$ cat src/rtl/load_store_unit.sv
// Byte-serial load/store controller: turns one 32-bit request into little-endian
// byte beats on a single-port, 1-cycle-latency data memory.
module load_store_unit #(
  parameter int ADDRESS_WIDTH = 8
) (
  input  logic                     clk_i,
  input  logic                     rst_i,
  input  logic                     req_valid_i,
  output logic                     req_ready_o,
  input  logic                     req_we_i,
  input  logic [1:0]               req_size_i,
  input  logic                     req_unsigned_i,
  input  logic [ADDRESS_WIDTH-1:0] req_addr_i,
  input  logic [31:0]              req_wdata_i,
  output logic                     rsp_valid_o,
  output logic [31:0]              rsp_rdata_o,
  output logic                     mem_wr_en_o,
  output logic [ADDRESS_WIDTH-1:0] mem_addr_o,
  output logic [7:0]               mem_data_o,
  input  logic [7:0]               mem_data_i
);

  // state | meaning
  // IDLE  | ready for a request
  // ISSUE | one memory beat per cycle, base+k
  // DRAIN | load only: wait for the final read byte
  // RESP  | one-cycle completion pulse
  typedef enum logic [1:0] {IDLE, ISSUE, DRAIN, RESP} state_t;

  localparam logic [ADDRESS_WIDTH-1:0] ADDR_ONE = {{(ADDRESS_WIDTH-1){1'b0}}, 1'b1};

  state_t                   state_q, state_d;
  logic [1:0]               beat_q;
  logic [1:0]               last_q;
  logic [1:0]               size_q;
  logic                     we_q;
  logic                     uns_q;
  logic [23:0]              wdata_q;
  logic [23:0]              ld_buf_q;
  logic [ADDRESS_WIDTH-1:0] mem_addr_q;
  logic [7:0]               mem_data_q;
  logic [31:0]              rdata_q;

  logic                     accept;
  logic                     beat_last;
  logic [31:0]              ld_full;
  logic [31:0]              ld_result;

  assign beat_last   = (beat_q == last_q);
  assign mem_addr_o  = mem_addr_q;
  assign mem_data_o  = mem_data_q;
  assign rsp_rdata_o = rdata_q;

  always_ff @(posedge clk_i or posedge rst_i) begin
    if (rst_i) state_q <= IDLE;
    else       state_q <= state_d;
  end

  always_comb begin
    state_d     = state_q;
    req_ready_o = 1'b0;
    rsp_valid_o = 1'b0;
    mem_wr_en_o = 1'b0;
    accept      = 1'b0;
    case (state_q)
      IDLE: begin
        req_ready_o = 1'b1;
        if (req_valid_i) begin
          accept  = 1'b1;
          state_d = ISSUE;
        end
      end
      ISSUE: begin
        mem_wr_en_o = we_q;
        if (beat_last) state_d = we_q ? RESP : DRAIN;
      end
      DRAIN: state_d = RESP;
      RESP: begin
        rsp_valid_o = 1'b1;
        state_d     = IDLE;
      end
      default: state_d = IDLE;
    endcase
  end

  // The last byte arrives on mem_data_i during DRAIN and is merged combinationally.
  always_comb begin
    ld_full = {8'h00, ld_buf_q};
    ld_full[{last_q, 3'b000} +: 8] = mem_data_i;
    case (size_q)
      2'b00:   ld_result = uns_q ? {24'h0, ld_full[7:0]}  : {{24{ld_full[7]}},  ld_full[7:0]};
      2'b01:   ld_result = uns_q ? {16'h0, ld_full[15:0]} : {{16{ld_full[15]}}, ld_full[15:0]};
      default: ld_result = ld_full;
    endcase
  end

  always_ff @(posedge clk_i or posedge rst_i) begin
    if (rst_i) begin
      beat_q     <= 2'd0;
      last_q     <= 2'd0;
      size_q     <= 2'd0;
      we_q       <= 1'b0;
      uns_q      <= 1'b0;
      wdata_q    <= 24'h0;
      ld_buf_q   <= 24'h0;
      mem_addr_q <= '0;
      mem_data_q <= 8'h00;
      rdata_q    <= 32'h0;
    end else begin
      case (state_q)
        IDLE: begin
          if (accept) begin
            beat_q     <= 2'd0;
            size_q     <= req_size_i;
            we_q       <= req_we_i;
            uns_q      <= req_unsigned_i;
            wdata_q    <= req_wdata_i[31:8];
            mem_addr_q <= req_addr_i;
            if (req_we_i) mem_data_q <= req_wdata_i[7:0];
            case (req_size_i)
              2'b00:   last_q <= 2'd0;
              2'b01:   last_q <= 2'd1;
              default: last_q <= 2'd3;
            endcase
          end
        end
        ISSUE: begin
          // Read data for beat k-1 is on mem_data_i while beat k is issued.
          if (!we_q) begin
            case (beat_q)
              2'd1:    ld_buf_q[7:0]   <= mem_data_i;
              2'd2:    ld_buf_q[15:8]  <= mem_data_i;
              2'd3:    ld_buf_q[23:16] <= mem_data_i;
              default: ;
            endcase
          end
          if (!beat_last) begin
            beat_q     <= beat_q + 2'd1;
            mem_addr_q <= mem_addr_q + ADDR_ONE;
            if (we_q) begin
              mem_data_q <= wdata_q[7:0];
              wdata_q    <= {8'h00, wdata_q[23:8]};
            end
          end else if (we_q) begin
            rdata_q <= 32'h0;
          end
        end
        DRAIN: rdata_q <= ld_result;
        default: ;
      endcase
    end
  end

endmodule

$ cat config.mk
export PLATFORM = asap7
export DESIGN_NAME = load_store_unit
export DESIGN_NICKNAME = d
export VERILOG_FILES = /design/src/rtl/load_store_unit.sv
export SDC_FILE = /design/constraint.sdc
export NUM_CORES = 1
export LEC_CHECK = 0
export BUFFER_PORTS_ARGS = -buffer_cell BUFx2_ASAP7_75t_R
export CAP_MARGIN = 10
export CORE_ASPECT_RATIO = 0.75
export CORE_MARGIN = 1.5
export CORE_UTILIZATION = 52
export CORNER = TC
export DETAILED_ROUTE_END_ITERATION = 7
export PLACE_DENSITY = 0.79
export SLEW_MARGIN = 10
export SYNTH_ARGS = -nofsm -noshare
export SYNTH_HDL_FRONTEND = slang
export SYNTH_SLANG_ARGS = --single-unit
$ cat constraint.sdc
# times in ps, capacitances in fF
create_clock -name clk_i -period 404 [get_ports clk_i]
set_clock_uncertainty 20 [all_clocks]
set_input_delay 121.2 -clock clk_i [delete_from_list [all_inputs] [get_ports clk_i]]
set_output_delay 121.2 -clock clk_i [all_outputs]
set_load 1 [all_outputs]
After elaboration in Yosys (flattened, before gate mapping)
Cells that the tools add are included.
- $add $sub $neg: 3
- eq/ne operators: 15
- shift operators: 2
- muxes and demuxes: 32
- bitwise gates (word level): 1
- reductions and logical operators: 14
- operators by type and width (cell ; count):
    $mux 32 ; 4
    $pmux 32 s2 ; 2
    $mux 24 ; 3
    $mux 8 ; 6
    $pmux 24 s2 ; 1
    $bwmux 32 ; 1
    $pmux 8 s2 ; 2
    $shift 8x7->32 const A ; 1
    $shiftx 8x7->32 ; 1
    $reduce_and 3->1 ; 5
    $ne 2x2->1 const B ; 6
    $add 8x1->8 const B ; 1
    $eq 2x1->1 const B ; 4
    $eq 2x2->1 const B ; 4
    $mux 2 ; 4
    $pmux 2 s2 ; 2
    $pmux 2 s4 ; 1
    $neg 5->7 ; 1
    $logic_not 2->1 ; 3
    $mux 1 ; 6
    $reduce_and 5->1 ; 1
    $reduce_and 2->1 ; 2
    $reduce_and 4->1 ; 1
    $reduce_bool 2->1 ; 2
    3 further kinds ; 3
- flip-flop bits (word level): 106
- input bits: 55
- output and inout bits: 51
- logic and storage cells: 80

Longest topological paths before layout
Gate-level depths: netlist of run 1.
- depth in word-level cells: 6
- mapped depth: 8
- mapped depth without buffers: 5

Least setup slack after synthesis of run 1
Ideal clock, no wire load.
- path type: in2reg
- start: input port mem_data_i[7]
- end: register rdata_q[25], in the netlist rsp_rdata_o[25]
- setup time: 27.9 ps
- data arrival time: 293.1 ps
- data required time: 356.1 ps
- setup slack: 63.0 ps
- stages on the path: 7
- buffers on the path: 2
- cells stage by stage: BUFx2 > OR2x2 > AND5x1 > AO21x1 > BUFx3 > AOI21x1 > OAI22x1
- word-level cells in the longest chain between the ends: 5
- elaborated cells on any way between the ends: 6
- classes of those cells: shift (1); mux (5)
- ends and longest elaborated chain (what ; line ; RTL):
    from (decl) ; 20 ; input logic [7:0] mem_data_i
    $shiftx 8x7->32 * ; 89 ; ld_full[{last_q, 3'b000} +: 8] = mem_data_i;
    $bwmux 32 * ; 89 ;
    $mux 32 (on tied branches) ; 92, 91 ;
    $pmux 32 s2 * ; 90 ; case (size_q)
    $pmux 32 s2 * ; 110 ; case (state_q)
    to (signal assigned) ; 148 ; DRAIN: rdata_q <= ld_result;
    to (decl) ; 42 ; logic [31:0] rdata_q;
Mark *: on every way between the ends. The rest lies on a longest branch, timed or not.
A chain may end at the register's enable or synchronous reset.

Worst setup path in the final report of run 1
- start: register state_q[0]
- end: output port mem_wr_en_o
- word-level cells in the longest chain between the ends: 2
- ends and longest elaborated chain (what ; line ; RTL):
    from (decl) ; 32 ; state_t state_q, state_d;
    from (signal assigned) ; 56 ; else state_q <= state_d;
    $eq 2x1->1 ; 65 ; case (state_q)
    $mux 1 ; 65 ;
    to (decl) ; 17 ; output logic mem_wr_en_o,
Every way passes these cells.

==> summary.txt, run 1 <==
Avg WL per Cell -> 2.084 um
Synth top area share -> 49.51%
First-pass GRT wire length -> 2714 um
Total power -> 1.737 mW
Fraction of the cycle the final worst path needs -> 93.00%
Nets@finish -> 783
Clk sinks -> 105
Slew margin rel. -> 49.89%
Worst-path clk slew -> 33 ps
Fmax -> 2662 MHz
Ant diodes -> 0
Reported leakage power -> 59.18 nW
Synthesized area per cell -> 0.1508 um^2
Cell Count, Final, Fillers Out -> 811
Longest Clk Path Bufs -> 2
Yosys top cell by area -> DFFASRHQNx1
Post-Synthesis Cells -> 533
Residual DRC -> 0
Yosys warns -> 1
PD cells -> 18360 mW/mm^2
Top Ports -> 106
Setup Buffers After CTS -> 1
Initial DRC count -> 131
Share of cells above drive strength 1 -> 31.51%
Xor/xnor share of the synthesized area -> 0.3990%
Area fraction in compound gates after synthesis -> 28.80%
Die W -> 17.36 um
DP HPWL -> 1273 um
Total die area -> 239.0 um^2
Sequential area share after synthesis -> 49.51%
Adder-cell share of the synthesized area -> 0%
Drt total wl -> 1690 um
Post-Place Cells -> 790
Ranking of synthesized cells by area -> DFFASRHQNx1 (50%), OA21x2 (6.7%), NAND2x1 (6.5%), OAI22x1 (5.6%), INVx1 (4.4%)
Layout area overhead -> 17.68%
Core area -> 150.7 um^2
Worst EP arrival -> 235 ps
Minimum clock period -> 375.7 ps
Post-synth top flop -> DFFASRHQNx1
Hold Buf Count CTS -> 0
Avg Vias per Cell -> 7.041
Crit-path max FO -> 5
Simple-gate share of the synthesized area -> 11.64%
Crit path kind -> reg2out
Setup_tns -> 0 ps
Setup violators final -> 0
Largest net degree at the start of global routing -> 43
Max-slew violations -> 0
Overflow after GRT -> 0
Min Hold Slack -> 34.56 ps
Port bufs -> 105
Clock latency on the worst-skew pair -> 69 ps
Status -> finished, final reports clean
Synthesized area -> 80.39 um^2
CP startpoint kind -> flop
Maximum VDD drop -> 6.891 mV
Router iterations before antenna repair -> 4
Crit path capture type -> output port
CTS Buf Count -> 9
Vias in the first global route -> 5130
Maximum capacitance violations -> 0
Critical Path RT -> 263 ps
Worst slew pin tran -> 160.4 ps
Final hold vios -> 0
Starting density of the core -> 53.35%
Hold Crit Class -> reg2reg
Number of gates resized after cts -> 0
Asr flop ratio synth -> 100.0%
Root Buffer -> BUFx4
Die height -> 13.77 um
Seq cells post-synth -> 105
Antenna Violating Nets Remaining -> 0
GPL Wtd Cong -> 0.5810
RSZ-0062 raised after global routing -> no
Main combinational cell family by area after synthesis -> compound AO/OA/AOI/OAI gates
Via count -> 5710
TritonCTS clock tree -> built
Htree depth -> 3
Num rows -> 39
Netlist cell types -> 34
GRT Util Overall -> 8.678%
-- layer usage --
| layer | track usage, % | wire length [um] |
|---|---|---|
| M7 | 0 | 0 |
| M6 | 0 | 0 |
| M5 | 2.636 | 61 |
| M4 | 3.114 | 228 |
| M3 | 15.27 | 760 |
| M2 | 22.04 | 639 |
-- cells in the mapped netlist, types with 8 or more instances --
master	number
DFFASRHQNx1	105
NOR2x1	14
OA211x2	17
OR3x1	8
INVx1	81
AO32x1	9
BUFx2	23
AO22x1	16
AOI22x1	16
NAND2x1	60
AO21x1	25
OA21x2	53
AOI21x1	20
OAI22x1	31
BUFx6f	9
-- logic make-up after synthesis --
kind of cell           after synthesis
XOR/XNOR                             2
AND/OR/NAND/NOR                    104
buffers and inverters              125
other                                1
flip-flops                         105
AO/OA/AOI/OAI                      196
-- worst paths after layout --
kind / startpoint / end / slack (ps) / depth (start not counted)
min reg2reg: wdata_q[13] / wdata_q[13] / 35 / 1
min: wdata_q[13] / wdata_q[13] / 35 / 1
max in group asynchronous: rst_i / ld_buf_q[11] / 222 / 3
max reg2reg: state_q[1] / ld_buf_q[0] / 47 / 7
max: state_q[0] / mem_wr_en_o / 28 / 3
min in group asynchronous: rst_i / mem_addr_o[0] / 52 / 2
-- through the flow --
stage | area, um^2 | setup slack, ps | utilization (%)
5_1_grt | 94.61 | 16.43 | 62.79
2_1_floorplan | 84.96 | 62.96 | -
3_5_place_dp | 92.19 | 33.34 | 61.18
4_1_cts | 94.20 | 7.552 | 62.52
6_report | 94.61 | 28.28 | 62.79
3_3_place_gp | 92.19 | 38.16 | 61.18
-- sequential cells by signal (all words and copies together), names as in the netlist --
signal       cells
beat_q           2
last_q           2
ld_buf_q        24
mem_addr_o       8
mem_data_o       8
rsp_rdata_o     32
size_q           1
state_q          2
uns_q            1
wdata_q         24
we_q             1
-- worst max-delay path, cell delays in order (launching register included) --
cell and delay [ps]:
DFFASRHQNx1 67, INVx1 25, AND3x1 45, BUFx2 29
-- report_power, final --
group | total (mW) | switching [mW] | internal, mW
Combinational | 0.930 | 0.487 | 0.444
Sequential | 0.636 | 0.120 | 0.516
Clock | 0.171 | 0.111 | 0.0599
-- layout make-up --
| cell class | count | area [um^2] |
|---|---|---|
| fill | 837 | 56.07 |
| sequential | 105 | 39.80 |
| multi-input combinational | 302 | 32.85 |
| timing repair buffer | 123 | 9.521 |
| tie | 105 | 4.593 |
| inverter | 82 | 3.645 |
| tap | 78 | 2.274 |
| clock buffer | 10 | 1.123 |
| clock inverter | 6 | 0.8019 |
-- cells in the final DEF, fill, tap and decap left out, types with 2 or more instances in the layout --
| master | instances |
|---|---|
| AO22x1 | 16 |
| AO21x1 | 24 |
| DFFASRHQNx1 | 105 |
| AOI22x1 | 16 |
| OA211x2 | 17 |
| NOR2x1 | 14 |
| OR4x1 | 2 |
| OA21x2 | 53 |
| AND4x1 | 2 |
| OR2x2 | 3 |
| INVx4 | 2 |
| AO21x2 | 2 |
| NAND2x2 | 2 |
| AOI21x1 | 20 |
| TIEHIx1 | 105 |
| AND2x2 | 5 |
| BUFx4 | 9 |
| INVx1 | 80 |
| INVx5 | 3 |
| OAI21x1 | 3 |
| OR3x1 | 8 |
| AND3x1 | 6 |
| BUFx6f | 5 |
| XNOR2x2 | 2 |
| NAND2x1 | 60 |
| OAI22x1 | 31 |
| INVx3 | 2 |
| BUFx3 | 13 |
| AO32x1 | 9 |
| OA22x2 | 2 |
| BUFx2 | 105 |
No activity file was read; power rests on OpenSTA's default activity.
==> run 2: changes to the inputs <==
==> constraint.sdc (replaced) <==
# times in ps, capacitances in fF
create_clock -name clk_i -period 404 [get_ports clk_i]
set_clock_uncertainty 20 [all_clocks]
set_input_delay 0 -clock clk_i [delete_from_list [all_inputs] [get_ports clk_i]]
set_output_delay 0 -clock clk_i [all_outputs]
set_load 1 [all_outputs]
==> run 2 against run 1 <==
- sequential power rose by 1%
- cell area rose by 17%
- clock power fell by 5%
- wire length rose by 22%
- register-to-register slack got worse by 33 ps
- die area did not move
- power rose by 9.9%
- critical endpoint is now wdata_q[23]
- largest cell class unchanged
==> summary.txt, run 2 (synthesized netlist as in run 1, its figures left out) <==
Final hold vios -> 0 (unchanged)
Drt total wl -> 2068 um (was 1690 um)
Cell Chain, Critical Path -> INVx1 -> AND2x2 -> AO21x2 -> NAND2x2 -> AO32x1 -> BUFx2 (was INVx1 -> AND3x1 -> BUFx2)
Via count -> 6910 (was 5710)
Worst-path clk slew -> 29 ps (was 33 ps)
Longest Clk Path Bufs -> 2 (unchanged)
Critical Path RT -> 436 ps (was 263 ps)
Critical path destination -> wdata_q[23] (was mem_wr_en_o)
Top Ports -> 106 (unchanged)
CP startpoint kind -> flop (unchanged)
Router iterations before antenna repair -> 4 (unchanged)
Total die area -> 239.0 um^2 (unchanged)
Maximum capacitance violations -> 0 (unchanged)
Cell count along the critical path -> 6 (was 3)
CP Launch Point -> state_q[0] (unchanged)
Num rows -> 39 (unchanged)
Min Hold Slack -> 0.3453 ps (was 34.56 ps)
Setup WS post-layout -> 14.35 ps (was 28.28 ps)
Die W -> 17.36 um (unchanged)
Vias in the first global route -> 6083 (was 5130)
Worst slew pin tran -> 199.4 ps (was 160.4 ps)
Antenna Violating Nets Remaining -> 0 (unchanged)
Fill cells -> 690 (was 837)
Crit path capture type -> flop (was output port)
Crit-path max FO -> 24 (was 5)
Overflow after GRT -> 0 (unchanged)
CTS Buf Count -> 9 (unchanged)
GPL Wtd Cong -> 0.5692 (was 0.5810)
Clk sinks -> 105 (unchanged)
Largest net degree at the start of global routing -> 65 (was 43)
DP HPWL -> 1233 um (was 1273 um)
Hold Buf Count CTS -> 162 (was 0)
Cell Count, Final, Fillers Out -> 1035 (was 811)
Initial DRC count -> 166 (was 131)
Clock latency on the worst-skew pair -> 69 ps (about the same)
Fmax -> 2566 MHz (was 2662 MHz)
PD cells -> 17280 mW/mm^2 (was 18360 mW/mm^2)
Worst slack, placed -> 49.80 ps (was 33.34 ps)
Max-slew violations -> 0 (unchanged)
Most common cell after layout, fill and taps aside -> BUFx2
Htree depth -> 3 (unchanged)
TritonCTS clock tree -> built (unchanged)
Post-Place Cells -> 786 (was 790)
Share of cells above drive strength 1 -> 47.54% (was 31.51%)
Nets@finish -> 1007 (was 783)
GRT Util Overall -> 9.757% (was 8.678%)
Worst r2r path cells -> 6 (was 7)
Fraction of the cycle the final worst path needs -> 96.45% (was 93.00%)
Status -> finished, final reports clean (unchanged)
Reg-to-Reg Start -> state_q[0] (was state_q[1])
R2R setup slack -> 14 ps (was 47 ps)
Hold Crit Class -> in2async (was reg2reg)
Worst EP arrival -> 421 ps (was 235 ps)
WP buf/inv -> 2 (unchanged)
Cell family with most CP delay -> simple AND/OR/NAND/NOR gates (was flip-flops)
RR Endpoint -> wdata_q[23] (was ld_buf_q[0])
Starting density of the core -> 53.35% (unchanged)
Maximum VDD drop -> 6.027 mV (was 6.891 mV)
RSZ-0062 raised after global routing -> no (unchanged)
Minimum clock period -> 389.7 ps (was 375.7 ps)
Setup violators final -> 0 (unchanged)
Die height -> 13.77 um (unchanged)
Total power -> 1.908 mW (was 1.737 mW)
Most frequent cells in the layout -> BUFx2 (340), DFFASRHQNx1 (105), TIEHIx1 (105), INVx1 (80), NAND2x1 (60) (was DFFASRHQNx1 (105), TIEHIx1 (105), BUFx2 (105), INVx1 (80), NAND2x1 (60))
Layout area overhead -> 37.34% (was 17.68%)
Avg Vias per Cell -> 6.676 (was 7.041)
First-pass GRT wire length -> 3057 um (was 2714 um)
Crit path kind -> reg2reg (was reg2out)
Setup Buffers After CTS -> 0 (was 1)
Slew margin rel. -> 37.68% (was 49.89%)
Residual DRC -> 0 (unchanged)
Critical path's slowest cell -> DFFASRHQNx1 (unchanged)
Avg WL per Cell -> 1.998 um (was 2.084 um)
Number of flip-flops in the largest register -> 32 (unchanged)
Number of gates resized after cts -> 0 (unchanged)
Reported leakage power -> 74.37 nW (was 59.18 nW)
Port bufs -> 105 (unchanged)
Ant diodes -> 0 (unchanged)
Setup_tns -> 0 ps (unchanged)
Core area -> 150.7 um^2 (unchanged)
CP max stage delay -> 92 ps (was 67 ps)
Root Buffer -> BUFx4 (unchanged)
==> run 2: final cells by class <==
type | count | area (um^2) | area share (%)
tie cells | 105 | 4.593 | 4.160
repair buffers | 347 | 25.66 | 23.24
multi-input cells | 302 | 32.85 | 29.75
inverters | 82 | 3.645 | 3.301
clock inverters | 4 | 0.3208 | 0.2905
flip-flops and latches | 105 | 39.80 | 36.05
clock buffers | 12 | 1.268 | 1.149
well taps | 78 | 2.274 | 2.060
==> run 2: power breakdown <==
group | internal [mW] | switching (mW) | total [mW]
sequential | 0.517 | 0.127 | 0.644
combinational | 0.563 | 0.539 | 1.10
clock | 0.0600 | 0.102 | 0.162
==> run 2: how the worst min path moves through the flow <==
| stage | to | slack (ps) | from |
|---|---|---|---|
| 5_1_grt | last_q[1] | 0.1 | req_size_i[1] |
| 6_report | mem_addr_o[5] | 0.3 | rst_i |
| 4_1_cts | wdata_q[1] | -50 | req_wdata_i[9] |
| 3_5_place_dp | wdata_q[18] | 7 | req_wdata_i[26] |
| 2_1_floorplan | mem_addr_o[5] | -12 | req_addr_i[5] |
| 3_3_place_gp | wdata_q[19] | 7 | req_wdata_i[27] |
==> run 2: per-stage QoR <==
stage          area (um^2)  util, %
6_report             110.4    73.28
5_1_grt              110.4    73.28
4_1_cts              105.2    69.84
3_5_place_dp         91.84    60.95
3_3_place_gp         91.84    60.95
2_1_floorplan        84.94        -
==> run 2: metal layers <==
| metal | wire length, um | track usage [%] | vias up |
|---|---|---|---|
| M7 | 0 | 0 | - |
| M4 | 292 | 3.391 | 80 |
| M6 | 0 | 0 | 0 |
| M1 | - | - | 2539 |
| M5 | 75 | 2.988 | 0 |
| M3 | 1009 | 18.88 | 562 |
| M2 | 690 | 22.79 | 3729 |
==> run 2: tightest hold or removal path: cells and delay by family <==
family	cells	cell delay, ps
buffers and inverters	7	126
==> run 3: changes to the inputs <==
Settings changed: GPL_TIMING_DRIVEN set to 0.
==> run 3 against run 2 <==
- cell count is 3.1% higher
- the flow now finishes with violations (negative hold slack)
- cell area grew 3.4%
- worst setup slack gained 43 ps
- global-route usage increased by 0.36 points
- worst hold slack got worse by 0.99 ps
- die area unchanged
- combinational power increased by 5%
- largest cell class unchanged
- first-iteration DRC count increased by 13%
- sequential share of layout area shrank 1.2 points
- sequential cell count did not move
- fmax grew 12%
==> summary.txt, run 3 (synthesized netlist as in run 1, its figures left out) <==
Worst EP arrival -> 379 ps (was 421 ps)
DP HPWL -> 1319 um (was 1233 um)
Share of cells above drive strength 1 -> 49.14% (was 47.54%)
Failing checks -> negative hold slack
Critical Path RT -> 436 ps (about the same)
Min Hold Slack -> -0.6465 ps (was 0.3453 ps)
Register share of total power -> 32.3% (was 33.7%)
Cell Chain, Critical Path -> BUFx4f -> INVx1 -> OA211x2 -> AO21x1 -> BUFx3 -> AOI21x1 -> BUFx2 -> OAI22x1 -> BUFx2 (was INVx1 -> AND2x2 -> AO21x2 -> NAND2x2 -> AO32x1 -> BUFx2)
Setup_tns -> 0 ps (unchanged)
Crit-path max FO -> 10 (was 24)
Die height -> 13.77 um (unchanged)
Largest net degree at the start of global routing -> 41 (was 65)
Fill cells -> 655 (was 690)
CTS Buf Count -> 9 (unchanged)
Nets@finish -> 1039 (was 1007)
Switching share of power -> 39.68% (was 40.25%)
Clk sinks -> 105 (unchanged)
TritonCTS clock tree -> built (unchanged)
Core area -> 150.7 um^2 (unchanged)
PD cells -> 17300 mW/mm^2 (was 17280 mW/mm^2)
Critical path's slowest cell -> DFFASRHQNx1 (unchanged)
Top Ports -> 106 (unchanged)
Worst r2r path cells -> 9 (was 6)
Crit path kind -> reg2reg (unchanged)
Drt total wl -> 2127 um (was 2068 um)
Total die area -> 239.0 um^2 (unchanged)
Number of gates resized after cts -> 0 (unchanged)
RSZ-0062 raised after global routing -> no (unchanged)
Fraction of the cycle the final worst path needs -> 85.78% (was 96.45%)
Internal -> 1.191 mW (was 1.140 mW)
Slew margin rel. -> 60.36% (was 37.68%)
Most common cell after layout, fill and taps aside -> BUFx2 (unchanged)
Fmax -> 2885 MHz (was 2566 MHz)
Worst-path clk slew -> 30 ps (was 29 ps)
Router iterations before antenna repair -> 4 (unchanged)
Final hold vios -> 2 (was 0)
CP startpoint kind -> flop (unchanged)
Most frequent CP cell -> BUFx2
Final Util -> 75.77% (was 73.28%)
Worst slew pin tran -> 126.8 ps (was 199.4 ps)
Htree depth -> 3 (unchanged)
Clock latency on the worst-skew pair -> 69 ps (about the same)
Switching pwr -> 0.7836 mW (was 0.7680 mW)
Max-slew violations -> 0 (unchanged)
Starting density of the core -> 53.35% (unchanged)
First-pass GRT wire length -> 3151 um (was 3057 um)
Avg Vias per Cell -> 6.561 (was 6.676)
Via count -> 7001 (was 6910)
Layout area overhead -> 42.02% (was 37.34%)
Maximum VDD drop -> 7.396 mV (was 6.027 mV)
Vias in the first global route -> 6171 (was 6083)
Hold Crit Class -> in2reg (was in2async)
Minimum clock period -> 346.6 ps (was 389.7 ps)
Root Buffer -> BUFx4 (unchanged)
Overflow after GRT -> 0 (unchanged)
Most frequent cells in the layout -> BUFx2 (358), DFFASRHQNx1 (105), TIEHIx1 (105), INVx1 (80), NAND2x1 (60) (was BUFx2 (340), DFFASRHQNx1 (105), TIEHIx1 (105), INVx1 (80), NAND2x1 (60))
Ant diodes -> 0 (unchanged)
Antenna Violating Nets Remaining -> 0 (unchanged)
GPL Wtd Cong -> 0.5736 (was 0.5692)
Residual DRC -> 0 (unchanged)
Avg WL per Cell -> 1.993 um (was 1.998 um)
Area post-placement -> 95.08 um^2 (was 91.84 um^2)
Crit path capture type -> flop (unchanged)
Setup Buffers After CTS -> 0 (unchanged)
Initial DRC count -> 188 (was 166)
Post-route cell area -> 114.2 um^2 (was 110.4 um^2)
Num rows -> 39 (unchanged)
Reported leakage power -> 80.97 nW (was 74.37 nW)
Longest Clk Path Bufs -> 2 (unchanged)
CP max stage delay -> 75 ps (was 92 ps)
Clock group share of total power -> 9.0% (was 8.5%)
Number of flip-flops in the largest register -> 32 (unchanged)
Status -> finished, violations left (was finished, final reports clean)
Maximum capacitance violations -> 0 (unchanged)
Cells on Worst Hold Path -> 7
GRT Util Overall -> 10.11% (was 9.757%)
Comb pwr share -> 58.7% (was 57.8%)
Setup violators final -> 0 (unchanged)
Port bufs -> 97 (was 105)
Die W -> 17.36 um (unchanged)
[run 3: final timing paths]
path	from	endpoint	slack, ps
worst max-delay path	last_q[0]	rsp_rdata_o[31]	57
worst min-delay path	req_valid_i	mem_addr_o[5]	-0.6
worst min register to register	rsp_rdata_o[2]	rsp_rdata_o[2]	35
worst max register to register	last_q[0]	rsp_rdata_o[31]	57
min in group asynchronous	rst_i	mem_addr_o[7]	-0.09
max in group asynchronous	rst_i	rsp_rdata_o[12]	297
[run 3: critical path, delay by kind of cell, from the launching register on]
kind,cells,cell delay (ps)
AOI/OAI and AO/OA,4,89
DFF,1,75
buffers and inverters,5,143
[run 3: cell type report]
class / instances / area [um^2] / area share [%]
Clock inverter: 3 / 0.2479 / 0.2171
Tie cell: 105 / 4.593 / 4.022
Tap cell: 78 / 2.274 / 1.992
Buffer: 43 / 4.097 / 3.588
Clock buffer: 13 / 1.575 / 1.379
Multi-Input combinational cell: 302 / 32.83 / 28.76
Inverter: 82 / 3.645 / 3.192
Timing Repair Buffer: 336 / 25.11 / 21.99
Sequential cell: 105 / 39.80 / 34.86
[run 3: routing by layer]
metal | up-vias | track usage, % | routed length (um)
M7 | - | 0 | 0
M6 | 0 | 0 | 0
M5 | 0 | 2.417 | 64
M4 | 80 | 3.570 | 316
M3 | 580 | 19.49 | 1029
M2 | 3738 | 24.28 | 715
M1 | 2603 | - | -
[run 3: metrics by stage]
stage,power [mW],worst slack (ps),cells
6_report,1.975,57.44,1067
3_3_place_gp,1.596,13.17,812
2_1_floorplan,1.433,104.5,637
5_1_grt,2.040,50.32,1067
3_5_place_dp,1.614,97.22,814
4_1_cts,1.907,62.59,997
[run 3: power groups by stage]
stage               Combinational [mW]  Sequential, mW  Clock, mW
floorplan                        0.806           0.627          0
global placement                 0.954           0.643          0
detailed placement               0.969           0.644          0
CTS                               1.10           0.635      0.177
global route                      1.21           0.647      0.186
finish                            1.16           0.639      0.178
[run 3: what timing repair did]
action / in CTS / in global routing
endpoints found under the hold margin: 208 / 29
hold buffers: 167 / 70
setup endpoints to repair: 0 / 0
